===== src/rtl/osd_spi_ctrl.sv =====
// SPI master that sends OSD enable/disable commands and streams one 256-byte
// OSD line from the line-source RAM behind a write command.
module osd_spi_ctrl #(
  parameter int unsigned CLK_DIV = 4,
  parameter int unsigned SS_GAP  = 4
) (
  input  logic        clk,
  input  logic        rst_n,
  input  logic        cmd_valid,
  output logic        cmd_ready,
  input  logic [1:0]  cmd_op,
  input  logic [2:0]  cmd_line,
  output logic        mem_rd,
  output logic [10:0] mem_addr,
  input  logic [7:0]  mem_data,
  output logic        sck,
  output logic        ss,
  output logic        sdi,
  output logic        busy,
  output logic        done
);

  localparam int unsigned CW = 8;
  localparam int unsigned BW = 9;
  localparam logic [CW-1:0] HALF_END = CW'(CLK_DIV - 1);
  localparam logic [CW-1:0] LOAD_END = CW'(CLK_DIV);
  localparam logic [CW-1:0] GAP_END  = CW'(SS_GAP - 1);
  localparam logic [BW-1:0] LAST_BYTE = BW'(256);

  localparam logic [1:0] OP_DIS = 2'b00;
  localparam logic [1:0] OP_EN  = 2'b01;
  localparam logic [1:0] OP_WR  = 2'b10;
  localparam logic [1:0] OP_RSV = 2'b11;

  typedef enum logic [2:0] {IDLE, START, FETCH, LOAD, SHIFT, NEXT, STOP, GAP} state_e;

  state_e        state_q, state_d;
  logic [CW-1:0] cnt_q, cnt_d;
  logic [2:0]    bit_q, bit_d;
  logic [BW-1:0] byte_q, byte_d;
  logic [7:0]    shreg_q, shreg_d;
  logic [1:0]    op_q, op_d;
  logic [2:0]    line_q, line_d;
  logic          ss_q, ss_d, sck_q, sck_d, sdi_q, sdi_d;
  logic          mem_rd_q, mem_rd_d;
  logic [10:0]   mem_addr_q, mem_addr_d;
  logic          done_q, done_d, busy_q, busy_d, ready_q, ready_d;
  logic          accept, half_done;
  logic [7:0]    cmd_byte;

  assign accept    = cmd_valid & ready_q;
  assign half_done = (cnt_q == HALF_END);

  always_comb begin : cmd_byte_dec
    case (cmd_op)
      OP_DIS:  cmd_byte = 8'h40;
      OP_EN:   cmd_byte = 8'h41;
      default: cmd_byte = {5'b00100, cmd_line};
    endcase
  end

  always_ff @(posedge clk or negedge rst_n) begin : state_reg
    if (!rst_n) state_q <= IDLE;
    else        state_q <= state_d;
  end

  always_comb begin : next_state
    state_d = state_q;
    case (state_q)
      IDLE:    if (accept) state_d = START;
      START: begin
        if (op_q == OP_RSV) state_d = IDLE;
        else if (half_done) state_d = SHIFT;
      end
      SHIFT:   if (half_done && sck_q && bit_q == 3'd7) state_d = NEXT;
      NEXT:    state_d = (op_q != OP_WR || byte_q == LAST_BYTE) ? STOP : FETCH;
      FETCH:   state_d = LOAD;
      LOAD:    if (cnt_q == LOAD_END) state_d = SHIFT;
      STOP:    if (half_done) state_d = GAP;
      GAP:     if (cnt_q == GAP_END) state_d = IDLE;
      default: state_d = IDLE;
    endcase
  end

  always_comb begin : output_dec
    cnt_d      = (state_d != state_q) ? '0 : cnt_q + 8'd1;
    bit_d      = bit_q;
    byte_d     = byte_q;
    shreg_d    = shreg_q;
    op_d       = op_q;
    line_d     = line_q;
    ss_d       = ss_q;
    sck_d      = sck_q;
    sdi_d      = sdi_q;
    mem_rd_d   = 1'b0;
    mem_addr_d = mem_addr_q;
    busy_d     = (state_d != IDLE);
    ready_d    = (state_d == IDLE);
    done_d     = (state_d == GAP) && (cnt_d == GAP_END);
    case (state_q)
      IDLE: begin
        if (accept) begin
          op_d   = cmd_op;
          line_d = cmd_line;
          byte_d = '0;
          if (cmd_op != OP_RSV) begin
            ss_d    = 1'b0;
            sck_d   = 1'b0;
            shreg_d = cmd_byte;
            sdi_d   = cmd_byte[7];
          end
        end
      end
      START: begin
        if (op_q == OP_RSV) done_d = 1'b1;
        else if (half_done) begin
          sck_d = 1'b1;
          bit_d = '0;
        end
      end
      SHIFT: begin
        // sdi moves only on the falling edge, leaving a full half-period of setup
        if (half_done) begin
          cnt_d = '0;
          if (sck_q) begin
            sck_d   = 1'b0;
            shreg_d = {shreg_q[6:0], 1'b0};
            sdi_d   = shreg_q[6];
            bit_d   = bit_q + 3'd1;
          end else begin
            sck_d = 1'b1;
          end
        end
      end
      NEXT: begin
        if (state_d == FETCH) begin
          mem_rd_d   = 1'b1;
          mem_addr_d = {line_q, byte_q[7:0]};
        end
      end
      LOAD: begin
        // RAM data is valid in the first LOAD cycle; the rest is sdi setup time
        if (cnt_q == '0) begin
          shreg_d = mem_data;
          sdi_d   = mem_data[7];
          byte_d  = byte_q + 9'd1;
        end
        if (state_d == SHIFT) begin
          sck_d = 1'b1;
          bit_d = '0;
        end
      end
      STOP:    if (half_done) ss_d = 1'b1;
      default: ;
    endcase
  end

  always_ff @(posedge clk or negedge rst_n) begin : datapath_reg
    if (!rst_n) begin
      cnt_q      <= '0;
      bit_q      <= '0;
      byte_q     <= '0;
      shreg_q    <= '0;
      op_q       <= '0;
      line_q     <= '0;
      ss_q       <= 1'b1;
      sck_q      <= 1'b0;
      sdi_q      <= 1'b0;
      mem_rd_q   <= 1'b0;
      mem_addr_q <= '0;
      done_q     <= 1'b0;
      busy_q     <= 1'b0;
      ready_q    <= 1'b0;
    end else begin
      cnt_q      <= cnt_d;
      bit_q      <= bit_d;
      byte_q     <= byte_d;
      shreg_q    <= shreg_d;
      op_q       <= op_d;
      line_q     <= line_d;
      ss_q       <= ss_d;
      sck_q      <= sck_d;
      sdi_q      <= sdi_d;
      mem_rd_q   <= mem_rd_d;
      mem_addr_q <= mem_addr_d;
      done_q     <= done_d;
      busy_q     <= busy_d;
      ready_q    <= ready_d;
    end
  end

  assign cmd_ready = ready_q;
  assign mem_rd    = mem_rd_q;
  assign mem_addr  = mem_addr_q;
  assign sck       = sck_q;
  assign ss        = ss_q;
  assign sdi       = sdi_q;
  assign busy      = busy_q;
  assign done      = done_q;

endmodule

===== config.mk =====
export PLATFORM = asap7
export DESIGN_NAME = osd_spi_ctrl
export DESIGN_NICKNAME = d
export VERILOG_FILES = /design/src/rtl/osd_spi_ctrl.sv
export SDC_FILE = /design/constraint.sdc
export NUM_CORES = 1
export LEC_CHECK = 0
export BUFFER_PORTS_ARGS = -buffer_cell BUFx2_ASAP7_75t_R
export CAP_MARGIN = 10
export CELL_PAD_IN_SITES_DETAIL_PLACEMENT = 0
export CELL_PAD_IN_SITES_GLOBAL_PLACEMENT = 1
export CORE_MARGIN = 1.5
export CORE_UTILIZATION = 49
export CORNER = WC
export CTS_CLUSTER_DIAMETER = 5
export DETAILED_ROUTE_END_ITERATION = 7
export GPL_TIMING_DRIVEN = 0
export PLACE_DENSITY_LB_ADDON = 0.1
export SLEW_MARGIN = 20
export SYNTH_ARGS = -nofsm -noshare
export SYNTH_HDL_FRONTEND = slang
export SYNTH_SLANG_ARGS = --single-unit

===== constraint.sdc =====
# times in ps, capacitances in fF
create_clock -name clk -period 485 [get_ports clk]
set_input_delay 24.25 -clock clk [delete_from_list [all_inputs] [get_ports clk]]
set_output_delay 24.25 -clock clk [all_outputs]
set_load 2 [all_outputs]

===== asap7_excerpts/config.mk =====
# From asap7/config.mk (excerpt)
# The design's config.mk overrides what is set with ?=.
export DONT_USE_CELLS          = *x1p*_ASAP7* *xp*_ASAP7*
export DONT_USE_CELLS          += SDF* ICG*
export PLACE_DENSITY ?= 0.60
export MIN_ROUTING_LAYER       ?= M2
export MIN_CLK_ROUTING_LAYER   ?= M4
export MAX_ROUTING_LAYER       ?= M7

===== asap7_excerpts/tech.lef =====
# From asap7/lef/asap7_tech_1x_201209.lef (excerpt)
LAYER M2
  TYPE ROUTING ;
  DIRECTION HORIZONTAL ;
  WIDTH 0.018 ;
  PITCH 0.045 0.036 ;
END M2
LAYER M3
  TYPE ROUTING ;
  DIRECTION VERTICAL ;
  PITCH 0.036 ;
  WIDTH 0.018 ;
END M3
LAYER M4
  TYPE ROUTING ;
  DIRECTION HORIZONTAL ;
  PITCH 0.048 ;
  WIDTH 0.024 ;
END M4
LAYER M5
  TYPE ROUTING ;
  DIRECTION VERTICAL ;
  PITCH 0.048 ;
  WIDTH 0.024 ;
END M5
LAYER M6
  TYPE ROUTING ;
  DIRECTION HORIZONTAL ;
  PITCH 0.064 ;
  WIDTH 0.032 ;
END M6
LAYER M7
  TYPE ROUTING ;
  DIRECTION VERTICAL ;
  PITCH 0.064 ;
  WIDTH 0.032 ;
  TYPE ROUTING ;
  DIRECTION VERTICAL ;
END M7
# From asap7/lef/asap7sc7p5t_28_R_1x_220121a.lef (excerpt)
SITE asap7sc7p5t
  CLASS CORE ;
  SIZE 0.054 BY 0.270 ;
END asap7sc7p5t

===== asap7_excerpts/setRC.tcl =====
# From asap7/setRC.tcl (excerpt)
# Resistance in kohm and capacitance in fF, per um of wire. Final timing uses extracted values instead.
set_layer_rc -layer M2 -resistance 4.62311E-02 -capacitance 1.84542E-01
set_layer_rc -layer M3 -resistance 3.63251E-02 -capacitance 1.53955E-01
set_layer_rc -layer M4 -resistance 2.03083E-02 -capacitance 1.89434E-01
set_layer_rc -layer M5 -resistance 1.93005E-02 -capacitance 1.71593E-01
set_layer_rc -layer M6 -resistance 1.18619E-02 -capacitance 1.76146E-01
set_layer_rc -layer M7 -resistance 1.25311E-02 -capacitance 1.47030E-01
set_wire_rc -signal -resistance 3.23151E-02 -capacitance 1.73323E-01
set_wire_rc -clock -resistance 5.13971E-02 -capacitance 1.44549E-01

===== asap7_excerpts/cells.lib =====
/* An excerpt, not the whole library; the values are those that the flow read. It holds, for a
   selection of cell families, the type with the most total area after synthesis of run 1. Some
   cells of the worst setup path after layout of run 1 are included. Delay tables are given for some
   arcs of that path, cut to the rows and columns near its slews and loads. Of an arc's conditions,
   only those that set its delay on the path are kept. Units and nominal conditions, the same in
   each file, are given once. Other cells, attributes and tables are omitted. */
/* asap7/lib/NLDM/asap7sc7p5t_AO_RVT_SS_nldm_211120.lib.gz */
library (asap7sc7p5t_AO_RVT_SS_nldm_211120) {
  delay_model : table_lookup;
  capacitive_load_unit (1,ff);
  leakage_power_unit : "1pW";
  time_unit : "1ps";
  voltage_unit : "1V";
  nom_temperature : 100;
  nom_voltage : 0.63;
  operating_conditions (PVT_0P63V_100C) {
    process : 1;
    temperature : 100;
    voltage : 0.63;
  }
  cell (AO21x1_ASAP7_75t_R) {
    area : 0.08748;
    leakage_power () {
      value : 1595.57;
    }
    pin (Y) {
      direction : output;
      function : "(A1 * A2) + (B)";
    }
    pin (A1) {
      direction : input;
      capacitance : 0.514506;
    }
    pin (A2) {
      direction : input;
      capacitance : 0.528252;
    }
    pin (B) {
      direction : input;
      capacitance : 0.529141;
    }
  }
}
/* asap7/lib/NLDM/asap7sc7p5t_INVBUF_RVT_SS_nldm_220122.lib.gz */
library (asap7sc7p5t_INVBUF_RVT_SS_nldm_211120) {
  lu_table_template (delay_template_7x7_x1) {
    variable_1 : input_net_transition;
    variable_2 : total_output_net_capacitance;
  }
  cell (BUFx6f_ASAP7_75t_R) {
    area : 0.1458;
    leakage_power () {
      value : 5657.71;
    }
    pin (Y) {
      direction : output;
      function : "A";
      timing () {
        related_pin : "A";
        timing_sense : positive_unate;
        timing_type : combinational;
        cell_fall (delay_template_7x7_x1) {
          index_1 ("10, 20, 40, 80");
          index_2 ("2.88, 5.76");
          values ( \
            "25.3251, 28.6431", \
            "28.8082, 32.1925", \
            "35.6888, 39.0962", \
            "45.8207, 49.4843" \
          );
        }
      }
    }
    pin (A) {
      direction : input;
      capacitance : 1.11924;
    }
  }
  cell (INVx1_ASAP7_75t_R) {
    area : 0.04374;
    leakage_power () {
      value : 707.158;
    }
    pin (Y) {
      direction : output;
      function : "!A";
    }
    pin (A) {
      direction : input;
      capacitance : 0.578766;
    }
  }
}
/* asap7/lib/NLDM/asap7sc7p5t_OA_RVT_SS_nldm_211120.lib.gz */
library (asap7sc7p5t_OA_RVT_SS_nldm_211120) {
  lu_table_template (delay_template_7x7_x1) {
    variable_1 : input_net_transition;
    variable_2 : total_output_net_capacitance;
  }
  cell (OA211x2_ASAP7_75t_R) {
    area : 0.11664;
    pin (Y) {
      direction : output;
      function : "(A1 * B * C) + (A2 * B * C)";
      timing () {
        related_pin : "C";
        timing_sense : positive_unate;
        timing_type : combinational;
        when : "(A1 * A2 * B)";
        cell_fall (delay_template_7x7_x1) {
          index_1 ("40, 80, 160");
          index_2 ("1.44, 2.88");
          values ( \
            "67.6786, 73.9354", \
            "82.7357, 88.9136", \
            "109.168, 115.834" \
          );
        }
      }
    }
    pin (A1) {
      direction : input;
      capacitance : 0.452518;
    }
    pin (A2) {
      direction : input;
      capacitance : 0.481403;
    }
    pin (B) {
      direction : input;
      capacitance : 0.364942;
    }
    pin (C) {
      direction : input;
      capacitance : 0.375156;
    }
  }
  cell (OA21x2_ASAP7_75t_R) {
    area : 0.10206;
    leakage_power () {
      value : 2495.68;
    }
    pin (Y) {
      direction : output;
      function : "(A1 * B) + (A2 * B)";
    }
    pin (A1) {
      direction : input;
      capacitance : 0.513005;
    }
    pin (A2) {
      direction : input;
      capacitance : 0.542924;
    }
    pin (B) {
      direction : input;
      capacitance : 0.531608;
    }
  }
}
/* asap7/lib/NLDM/asap7sc7p5t_SEQ_RVT_SS_nldm_220123.lib */
library (asap7sc7p5t_SEQ_RVT_SS_nldm_220123) {
  lu_table_template (delay_template_7x7) {
    variable_1 : input_net_transition;
    variable_2 : total_output_net_capacitance;
  }
  cell (DFFASRHQNx1_ASAP7_75t_R) {
    area : 0.37908;
    leakage_power () {
      value : 4004.39;
    }
    pin (QN) {
      direction : output;
      function : "IQN";
      timing () {
        related_pin : "CLK";
        timing_sense : non_unate;
        timing_type : rising_edge;
        cell_rise (delay_template_7x7) {
          index_1 ("40, 80");
          index_2 ("2.88, 5.76, 11.52");
          values ( \
            "109.524, 131.846, 170.7", \
            "120.426, 142.748, 181.592" \
          );
        }
      }
    }
    pin (CLK) {
      direction : input;
      capacitance : 0.433982;
    }
    pin (D) {
      direction : input;
      capacitance : 0.527811;
    }
    pin (RESETN) {
      direction : input;
      capacitance : 0.704025;
    }
    pin (SETN) {
      direction : input;
      capacitance : 1.02641;
    }
    ff (IQN,IQNN) {
      clear : "!SETN";
      clocked_on : "CLK";
      next_state : "!D";
      preset : "!RESETN";
    }
  }
}
/* asap7/lib/NLDM/asap7sc7p5t_SIMPLE_RVT_SS_nldm_211120.lib.gz */
library (asap7sc7p5t_SIMPLE_RVT_SS_nldm_211120) {
  lu_table_template (delay_template_7x7_x1) {
    variable_1 : input_net_transition;
    variable_2 : total_output_net_capacitance;
  }
  cell (OR4x1_ASAP7_75t_R) {
    area : 0.10206;
    pin (Y) {
      direction : output;
      function : "(A) + (B) + (C) + (D)";
      timing () {
        related_pin : "A";
        timing_sense : positive_unate;
        timing_type : combinational;
        cell_fall (delay_template_7x7_x1) {
          index_1 ("40, 80, 160");
          index_2 ("2.88, 5.76");
          values ( \
            "73.6193, 90.342", \
            "83.9587, 100.724", \
            "98.5347, 115.88" \
          );
        }
      }
    }
    pin (A) {
      direction : input;
      capacitance : 0.553988;
    }
    pin (B) {
      direction : input;
      capacitance : 0.50988;
    }
    pin (C) {
      direction : input;
      capacitance : 0.505853;
    }
    pin (D) {
      direction : input;
      capacitance : 0.524946;
    }
  }
}

# The excerpt's cells in the synthesized netlist of run 1
[synth_cell_usage] cell="DFFASRHQNx1" count=53 area_um2=20.091
[synth_cell_usage] cell="OA21x2" count=28 area_um2=2.858
[synth_cell_usage] cell="AO21x1" count=22 area_um2=1.925
[synth_cell_usage] cell="INVx1" count=39 area_um2=1.706
[synth_cell_usage] cell="BUFx6f" count=10 area_um2=1.458
[synth_cell_usage] cell="OA211x2" count=10 area_um2=1.166
[synth_cell_usage] cell="OR4x1" count=3 area_um2=0.306
[synth_cell_usage] cell="other types (35)" count=167 area_um2=18.604
[synth_cell_usage] cell="total" count=332 area_um2=48.114

# Slew, load and delay along the final worst setup path of run 1
# Loads are pin plus wire capacitance. Wire resistance can move a delay away from a plain table lookup.
[layout_path_start] path_kind="register -> register" launch_clock_arrival_ps=85.3
[layout_path_arcs] cell="DFFASRHQNx1" pins="CLK -> QN" edge_in_out="rise -> rise" input_wire_delay_ps=0.0 input_transition_ps=68.8 fanout=5 output_load_fF=3.60 cell_delay_ps=122.7 out_arrival_ps=208.1
[layout_path_arcs] cell="AND4x2" pins="D -> Y" edge_in_out="rise -> rise" input_wire_delay_ps=0.5 input_transition_ps=73.6 fanout=7 output_load_fF=7.28 cell_delay_ps=88.3 out_arrival_ps=296.9
[layout_path_arcs] cell="AO31x2" pins="A1 -> Y" edge_in_out="rise -> rise" input_wire_delay_ps=0.7 input_transition_ps=69.3 fanout=2 output_load_fF=1.73 cell_delay_ps=47.7 out_arrival_ps=345.4
[layout_path_arcs] cell="AOI211x1" pins="A2 -> Y" edge_in_out="rise -> fall" input_wire_delay_ps=0.1 input_transition_ps=22.4 fanout=2 output_load_fF=1.26 cell_delay_ps=31.1 out_arrival_ps=376.6
[layout_path_arcs] cell="OR4x1" pins="A -> Y" edge_in_out="fall -> fall" input_wire_delay_ps=0.0 input_transition_ps=53.5 fanout=8 output_load_fF=4.56 cell_delay_ps=86.3 out_arrival_ps=463.0
[layout_path_arcs] cell="OA211x2" pins="C -> Y" edge_in_out="fall -> fall" input_wire_delay_ps=1.1 input_transition_ps=64.2 fanout=1 output_load_fF=1.23 cell_delay_ps=75.8 out_arrival_ps=539.9
[layout_path_arcs] cell="BUFx6f" pins="A -> Y" edge_in_out="fall -> fall" input_wire_delay_ps=0.1 input_transition_ps=23.1 fanout=1 output_load_fF=0.69 cell_delay_ps=27.3 out_arrival_ps=567.3
[layout_path_end] arrival_ps=567.3 t_required_ps=572.6 setup_slack_ps=5.2

==> results of run 1 <==
## layer usage
| layer | part of all wire (%) | vias up | global-route usage [%] |
|---|---|---|---|
| M6 | 0 | 0 | 0 |
| M3 | 52 | 153 | 14.39 |
| M2 | 38 | 1908 | 14.64 |
| M7 | 0 | - | 0 |
| M4 | 5.9 | 35 | 1.389 |
| M1 | - | 1349 | - |
| M5 | 4.0 | 0 | 2.166 |
## worst min path at each step
stage / endpoint / slack [ps] / cells after the start
floorplan: ss / -19 / 0
global placement: line_q[2] / 64 / 2
CTS: line_q[0] / 3 / 3
finish: line_q[1] / 8 / 4
detailed placement: mem_addr[0] / 28 / 1
global route: line_q[2] / 2 / 4
## synthesized netlist by cell type, types with 2 or more instances
library cell   n  share of area, %
BUFx2         10               1.5
AO21x1        22               4.0
DFFASRHQNx1   53                42
NAND3x1        2              0.67
OR5x1          2              0.48
AOI211x1       3               1.1
AO211x2        3               1.5
NOR3x1         2              0.67
OR3x1         16               2.9
AND2x2         8               1.5
INVx1         39               3.5
NAND2x1       13               2.4
BUFx3          2              0.36
XOR2x2         5               1.7
OR4x2          2              0.48
AND4x1         6               1.3
AOI221x1       2              0.85
AO22x1         3              0.82
BUFx8          2              0.73
AOI21x1       14               3.4
OR2x2         10               1.8
AOI22x1        5               1.5
AND5x1         2              0.48
AND3x1        14               2.5
OA211x2       10               2.4
OR4x1          3              0.64
OA21x2        28               5.9
AO222x2        2              0.73
BUFx6f        10               3.0
OAI21x1        9               2.2
AO31x2         2              0.97
NOR2x1        15               2.7
AND4x2         4              0.97
## sequential cells by signal, indices dropped and copies added, names as in the netlist
signal,count
cmd_ready,1
state_q,3
shreg_q,7
done,1
cnt_q,8
line_q,3
ss,1
byte_q,9
busy,1
sdi,1
mem_addr,11
bit_q,3
mem_rd,1
sck,1
op_q,2
## per-stage QoR
stage	util, %	total power [mW]	setup TNS (ps)
5_1_grt	60.87	0.6058	-0.8022
3_3_place_gp	57.15	0.5223	-202.0
4_1_cts	60.31	0.5795	0
3_5_place_dp	57.71	0.5265	-219.5
2_1_floorplan	-	0.4678	0
6_report	60.87	0.5800	0
## area by class of cell
class / count / area [um2]
multi-input combinational: 213 / 23.59
tap: 72 / 2.100
sequential: 53 / 20.09
tie: 53 / 2.318
clock inverter: 1 / 0.07290
buffer: 25 / 2.843
inverter: 40 / 1.764
timing repair buffer: 64 / 5.074
clock buffer: 7 / 0.6124
fill: 566 / 37.59
## worst max-delay path: cells and delay by family (launching register included)
kind	cells	cell delay (ps)
AND/OR/NAND/NOR	2	175
AO/OA/AOI/OAI	3	155
flip-flops	1	123
buffers and inverters	1	27
## kinds of logic after synthesis
family / count (synthesis)
AOI/OAI and AO/OA: 107
xor gates and xnor gates: 6
buffers and inverters: 65
DFF: 53
other: 1
and+or+nand+nor: 100
## what timing repair did
action | 4_1_cts | 5_1_grt
endpoints found under the hold margin | 65 | 1
setup buffers | 2 | 6
pin swaps | 0 | 4
hold buffers | 20 | 1
endpoints found under the setup margin | 11 | 10
gates resized for setup | 3 | 2
## power by group through the flow
stage                     Combinational, mW  Sequential, mW  Clock [mW]
after floorplan                       0.303           0.165           0
after global placement                0.355           0.167           0
after detailed placement              0.359           0.168           0
after CTS                             0.367           0.164      0.0479
after global routing                  0.388           0.167      0.0510
final                                 0.369           0.164      0.0469
==> impl_metrics.ini, run 1 <==
[routing]
wl_m2_um = 346
route.vias.total = 3445
wl_per_cell_um = 1.722
initialDrtViolationCount = 86
routed-wl-m4_um = 54
totalWireLength_um = 909
drt_pre_antenna_iters = 3
wl_m3_um = 472
drcViolationCount = 0
drt.antenna.violating_nets = 0
drt-vias-per-instance = 6.525

[cells_and_area]
final-instance-count-excl-fill = 528
layout-area-overhead-vs-synth_pct = 21.52
layout-drive-gt1-share_pct = 39.04
most-common-layout-cells = 75 x BUFx2, 53 x DFFASRHQNx1, 53 x TIEHIx1, 39 x INVx1, 28 x OA21x2
finalInstanceArea_um2 = 58.47
most_common_library_cell_in_the_layout_ignoring_fill_and_taps = BUFx2
n_antenna_cell = 0
nNetsFinal = 471

[power_and_ir_drop]
switchingPower_uw = 241.9
worst_ir_drop_vdd_mv = 3.144
clock_power_share_pct = 8.1
internal_power_uw = 337.5
p_sw_share_pct = 41.71
seq_power_share_pct = 28.3
power.leakage_nw = 607.4
p_per_cell_area_nw_per_um2 = 9920
p_comb_share_pct = 63.6

[worst_setup_path]
cp.arrival_ps = 567
setup.worst_path.start_class = register
cp-endpoint = cnt_q[6]
worst_setup_path_end_kind = register
ff2ff_path_depth = 6
timing.setup.critical_path_class = register to register
series_of_cell_instances_along_the_critical_path = AND4x2 -> AO31x2 -> AOI211x1 -> OR4x1 -> OA211x2 -> BUFx6f
critPathMaxStageDelay_ps = 123
crit_path_start = cnt_q[2]
worst_path_max_delay_cell = DFFASRHQNx1
worst-path-max-fanout = 8
rrSetupSlack_ps = 5
reg2reg_from = cnt_q[2]
cp.required_ps = 573
reg2reg_to = cnt_q[6]

[synth]
synthDistinctLibCells = 42
number_of_synthesized_register_bits = 53
post_synthesis_adder_cell_area_fraction_pct = 0
synth_flop_type = DFFASRHQNx1
fraction_of_the_mapped_netlist_area_in_compound_gates_pct = 26.52
gate_count_after_technology_mapping = 332
synthXorXnorAreaFrac_pct = 2.000
synth_comb_area_leader = compound AO/OA/AOI/OAI gates
synth_seq_area_share_pct = 41.76
synth_simple_gate_area_share_pct = 20.09
netlist_area_um2 = 48.11
ys_async_sr_fraction_pct = 100.0
syn_area_per_cell_um2 = 0.1449
yosys_warnings = 1

[sta]
finalClockSkew_ps = 11.20
setup_viol = 0
max_freq_mhz = 2084
tightest_slew_ps = 135.1
timing.final.hold_violations = 0
layout_worst_path_cycle_share_pct = 98.92
hold-worst-slack_ps = 8.298
max_slew_margin_pct = 57.77
final.min_clock_period_ps = 479.8
finalMaxSlewViolations = 0
setup_ws_ps = 5.217

[place]
dpl.hpwl_um = 680.1
dpl_cell_area_um2 = 55.43
post-place-cells = 491
count_of_buffers_from_port_buffering = 33
place_worst_setup_slack_ps = -22.06
gp_routability_congestion = 0.5241

[grt]
grt_pass1_wl_um = 1482
grt.total_usage_pct = 6.719
overflow = 0
maximum_number_of_pins_on_one_net_before_global_route_repair = 25
first_global_vias = 3230

[flow_run]
max_cap_check_violation_count = 0

[cts]
worstSkewPairLatency_ps = 88
cts_tree = done
cts_made_buffers = 5
clock_path_buffers = 2
clkSlewWorstSetupHoldPaths_ps = 71
cts.sink_count = 53
clock_tree.root_cell = BUFx2
clock_tree.htree_level_count = 2

[floorplan]
std_cell_rows = 36
die_w_um = 12.91
design.core.area_um2 = 96.05
io_pins = 34
starting_utilization_of_the_core_area_pct = 50.09
die_outline_height_um = 12.91
floorplan.die_area_um2 = 166.6

[worst_hold_path]
min_path_type = input pin to register
hp-start = cmd_line[1]

[status]
outcome = completed
No activity file was read; power rests on OpenSTA's default activity.
==> run 2: changes to the inputs <==
--- a/config.mk
+++ b/config.mk
@@ -5,6 +5,7 @@
 export SDC_FILE = /design/constraint.sdc
 export NUM_CORES = 1
 export LEC_CHECK = 0
+export ABC_CLOCK_PERIOD_IN_PS = 540
 export BUFFER_PORTS_ARGS = -buffer_cell BUFx2_ASAP7_75t_R
 export CAP_MARGIN = 10
 export CELL_PAD_IN_SITES_DETAIL_PLACEMENT = 0
==> constraint.sdc (replaced) <==
# times in ps, capacitances in fF
create_clock -name clk -period 540 [get_ports clk]
set_input_delay 27 -clock clk [delete_from_list [all_inputs] [get_ports clk]]
set_output_delay 27 -clock clk [all_outputs]
set_load 2 [all_outputs]
==> impl_metrics.ini, run 2 (synthesis results as in run 1) <==
[status]
outcome = completed

[routing]
drt_pre_antenna_iters = 4
wl_per_cell_um = 1.740
drt.antenna.violating_nets = 0
drcViolationCount = 0
totalWireLength_um = 903
route.vias.total = 3396
initialDrtViolationCount = 85
drt-vias-per-instance = 6.543

[sta]
finalClockSkew_ps = 11.46
finalMaxSlewViolations = 0
hold-worst-slack_ps = 8.617
rsz0062_at_grt = no
final.min_clock_period_ps = 509.0
setup_viol = 0
max_slew_margin_pct = 57.58
tightest_slew_ps = 135.7
final.setup.tns_ps = 0
layout_worst_path_cycle_share_pct = 94.26
timing.final.hold_violations = 0
max_freq_mhz = 1965

[grt]
overflow = 0
gr-usage-m2_pct = 14.51
globalRoute.busiestLayer = M2
grt_util_m3_pct = 14.17
grt.total_usage_pct = 6.668
global_route.usage.m4_pct = 1.484
maximum_number_of_pins_on_one_net_before_global_route_repair = 25
first_global_vias = 3192
grt_pass1_wl_um = 1468

[worst_hold_path]
hp-start = cmd_line[0]
min_path_type = input pin to register
hold_path_end = line_q[0]
min_delay_path_depth = 3

[place]
gp_routability_congestion = 0.5241
dpl.hpwl_um = 680.1
count_of_buffers_from_port_buffering = 33

[cells_and_area]
most-common-layout-cells = 68 x BUFx2, 53 x DFFASRHQNx1, 53 x TIEHIx1, 39 x INVx1, 28 x OA21x2
fill_cells = 561
nNetsFinal = 462
n_antenna_cell = 0
layout-area-overhead-vs-synth_pct = 20.06
most_common_library_cell_in_the_layout_ignoring_fill_and_taps = BUFx2
layout-drive-gt1-share_pct = 37.58
largest_register_ff_count = 11

[cts]
cts_tree = done
cts.sink_count = 53
clock_tree.root_cell = BUFx2
clock_tree.htree_level_count = 2
cts_made_buffers = 5
post_cts_repair_setup_buffers = 0
clkSlewWorstSetupHoldPaths_ps = 71
worstSkewPairLatency_ps = 87
clock_path_buffers = 2

[power_and_ir_drop]
total_power_uw = 517.1
seq_power_share_pct = 28.6
p_per_cell_area_nw_per_um2 = 8951
worst_ir_drop_vdd_mv = 2.821
switchingPower_uw = 216.8
power.leakage_nw = 594.3
p_comb_share_pct = 63.3
clock_power_share_pct = 8.1
internal_power_uw = 299.7
p_sw_share_pct = 41.93

[worst_setup_path]
worst_setup_path_end_kind = register
worst-path-max-fanout = 8
reg2reg_from = cnt_q[4]
reg2reg_to = cnt_q[2]
rrSetupSlack_ps = 31
timing.setup.critical_path_class = register to register
ff2ff_path_depth = 6
cp.required_ps = 602
setup.worst_path.start_class = register
cp.arrival_ps = 571

[floorplan]
die_outline_height_um = 12.91
design.core.area_um2 = 96.05
die_w_um = 12.91
std_cell_rows = 36
starting_utilization_of_the_core_area_pct = 50.09
io_pins = 34
floorplan.die_area_um2 = 166.6

[flow_run]
max_cap_check_violation_count = 0
## run 2: cell count changes in the layout (fill, tap and decap cells not counted)
cell | before | now
BUFx3 | 5 | 3
AND4x2 | 5 | 4
BUFx2 | 75 | 68
AND4x1 | 5 | 6
## run 2: worst max-delay path by stage
stage,from,end,cells after the start
2_1_floorplan,cnt_q[1],cnt_q[0],6
4_1_cts,cnt_q[1],cnt_q[2],6
6_report,cnt_q[4],cnt_q[2],6
3_5_place_dp,cnt_q[1],cnt_q[5],6
5_1_grt,cnt_q[4],cnt_q[2],6
3_3_place_gp,cnt_q[1],cnt_q[5],6
## run 2: power by group through the flow
stage / registers [mW] / logic, mW / clock network, mW
floorplan: 0.148 / 0.272 / 0
global placement: 0.150 / 0.319 / 0
detailed placement: 0.151 / 0.322 / 0
CTS: 0.148 / 0.325 / 0.0430
global route: 0.150 / 0.344 / 0.0458
finish: 0.148 / 0.327 / 0.0420
## run 2: worst max-delay path, cell delays in order, from the launching register on
cell         delay [ps]
DFFASRHQNx1         129
AND4x2               77
AND5x2               72
AO211x2              41
AND4x1               79
OA211x2              61
BUFx6f               24
## run 2: stage by stage
stage	std cells	utilization (%)	area [um2]	worst slack (ps)
after detailed placement	491	57.71	55.43	32.94
after global routing	519	60.14	57.77	20.15
final	519	60.14	57.77	30.99
after floorplan	384	-	50.39	82.16
after global placement	489	57.15	54.89	34.19
after CTS	516	59.71	57.36	19.71
## run 2: timing repair
action                                 CTS  global route
resized for setup                        0             2
endpoints found under the hold margin   63             3
hold buffers                            17             3
setup endpoints to repair                0             4
## run 2: layout make-up
cell class,count,area [um2],share of cell area [%]
Buffer,25,2.829,4.897
Clock buffer,7,0.6124,1.060
Clock inverter,1,0.07290,0.1262
Inverter,40,1.764,3.054
Multi-Input combinational cell,213,23.58,40.81
Sequential cell,53,20.09,34.78
Tap cell,72,2.100,3.635
Tie cell,53,2.318,4.013
Timing Repair Buffer,55,4.403,7.622
## run 2: per-layer routing
metal,up-vias,wire length (um)
M6,0,0
M3,145,467
M2,1887,344
M7,-,0
M5,0,34
M4,33,56
M1,1331,-
==> run 3: changes to the inputs <==
--- a/config.mk
+++ b/config.mk
@@ -16,7 +16,9 @@
 export CTS_CLUSTER_DIAMETER = 5
 export DETAILED_ROUTE_END_ITERATION = 7
 export GPL_TIMING_DRIVEN = 0
+export MAX_ROUTING_LAYER = M5
 export PLACE_DENSITY_LB_ADDON = 0.1
+export REMOVE_ABC_BUFFERS = 1
 export SLEW_MARGIN = 20
 export SYNTH_ARGS = -nofsm -noshare
 export SYNTH_HDL_FRONTEND = slang
==> impl_metrics.ini, run 3 (synthesis results as in run 1) <==
[worst_setup_path]
worst_setup_path_end_kind = register
timing.setup.critical_path_class = register to register
setup.worst_path.start_class = register
rrSetupSlack_ps = 16
reg2reg_from = state_q[0]
ff2ff_path_depth = 6
cp.required_ps = 628
reg2reg_to = byte_q[3]
worst-path-max-fanout = 10
cp.arrival_ps = 613

[cells_and_area]
layout-drive-gt1-share_pct = 36.99
postLayoutCoreUtil_pct = 58.71
most-common-layout-cells = 69 x BUFx2, 53 x DFFASRHQNx1, 53 x TIEHIx1, 39 x INVx1, 28 x OA21x2
final-instance-count-excl-fill = 510
multiInputGateArea_um2 = 23.63
layout-area-overhead-vs-synth_pct = 17.21
largest_register_ff_count = 11
nNetsFinal = 453
n_antenna_cell = 0
final-seq-area_um2 = 20.09
most_common_library_cell_in_the_layout_ignoring_fill_and_taps = BUFx2
fill_cells = 571

[power_and_ir_drop]
worst_ir_drop_vdd_mv = 2.696
power.leakage_nw = 542.6
p_per_cell_area_nw_per_um2 = 8953
total_power_uw = 504.9

[routing]
drt_pre_antenna_iters = 3
totalWireLength_um = 904
wl_per_cell_um = 1.773
initialDrtViolationCount = 90
drcViolationCount = 0
drt.antenna.violating_nets = 0
drt-vias-per-instance = 6.624
route.vias.total = 3378

[floorplan]
die_outline_height_um = 12.91
starting_utilization_of_the_core_area_pct = 50.09
die_w_um = 12.91
design.core.area_um2 = 96.05
floorplan.die_area_um2 = 166.6
std_cell_rows = 36
io_pins = 34

[sta]
setup_ws_ps = 15.90
max_slew_margin_pct = 46.42
finalMaxSlewViolations = 0
final.min_clock_period_ps = 524.1
hold-worst-slack_ps = 7.525
rsz0062_at_grt = no
finalClockSkew_ps = 11.77
timing.final.hold_violations = 0
max_freq_mhz = 1908
tightest_slew_ps = 171.4
setup_viol = 0
layout_worst_path_cycle_share_pct = 97.06

[place]
count_of_buffers_from_port_buffering = 33
gp_routability_congestion = 0.5760
place_worst_setup_slack_ps = -85.06
post-place-cells = 466
dpl.hpwl_um = 651.8

[cts]
cts.sink_count = 53
cts_made_buffers = 5
clock_tree.root_cell = BUFx2
worstSkewPairLatency_ps = 91
clock_path_buffers = 2
clkSlewWorstSetupHoldPaths_ps = 77
clock_tree.htree_level_count = 2
cts_tree = done

[status]
outcome = completed

[grt]
overflow = 0
maximum_number_of_pins_on_one_net_before_global_route_repair = 25
first_global_vias = 3148
grt_pass1_wl_um = 1501
grt.total_usage_pct = 8.877

[worst_hold_path]
min_path_type = input pin to asynchronous set/reset pin

[flow_run]
max_cap_check_violation_count = 0
run 3: cell count changes in the layout (fill, tap and decap cells not counted), moves of 2 or more:
cell,delta
NOR2x2,+3
NOR2x1,-3
BUFx6f,-8
INVx5,+2
BUFx8,-3
run 3: through the flow:
stage,area (um2),setup TNS (ps)
2_1_floorplan,47.56,-4.591
3_3_place_gp,52.07,-1839
3_5_place_dp,52.58,-1789
4_1_cts,55.83,0
5_1_grt,56.40,0
6_report,56.40,0
run 3: routing by layer:
metal | routed length (um) | vias up | global-route usage, %
M1 | - | 1314 | -
M2 | 368 | 1908 | 16.19
M3 | 446 | 137 | 13.49
M4 | 70 | 19 | 1.963
M5 | 19 | 0 | 1.576
M6 | 0 | 0 | -
M7 | 0 | - | -
run 3: cell type report:
type,instances,area share (%)
well taps,72,3.723
flip-flops and latches,53,35.63
inverters,40,3.128
clock inverters,2,0.3619
repair buffers,71,10.13
multi-input cells,213,41.91
tie cells,53,4.111
clock buffers,6,1.008
run 3: what timing repair did:
action	in CTS	in global routing
pin swaps	0	1
setup buffers	11	3
gates cloned	0	0
hold endpoints to repair	41	2
resized for setup	3	2
hold buffers	20	2
endpoints found under the setup margin	33	23
run 3: worst max-delay path by stage:
stage | slack [ps] | start | to
final | 16 | state_q[0] | byte_q[3]
after global routing | 5 | state_q[0] | byte_q[3]
after CTS | 4 | cnt_q[0] | shreg_q[2]
after detailed placement | -85 | state_q[0] | shreg_q[2]
after global placement | -91 | state_q[0] | shreg_q[1]
after floorplan | -2 | state_q[0] | shreg_q[1]
run 3: power by group:
group	switching, mW	leakage, nW	internal, mW
clock network	0.0303	12.5	0.0159
registers	0.0259	116	0.128
logic	0.161	414	0.143
run 3: worst max-delay path, stage by stage, from the launching register on:
cell and delay, ps:
DFFASRHQNx1 126, BUFx2 54, AND3x1 77, AND3x1 112, NOR2x2 69, AO21x1 44
AO22x1 40
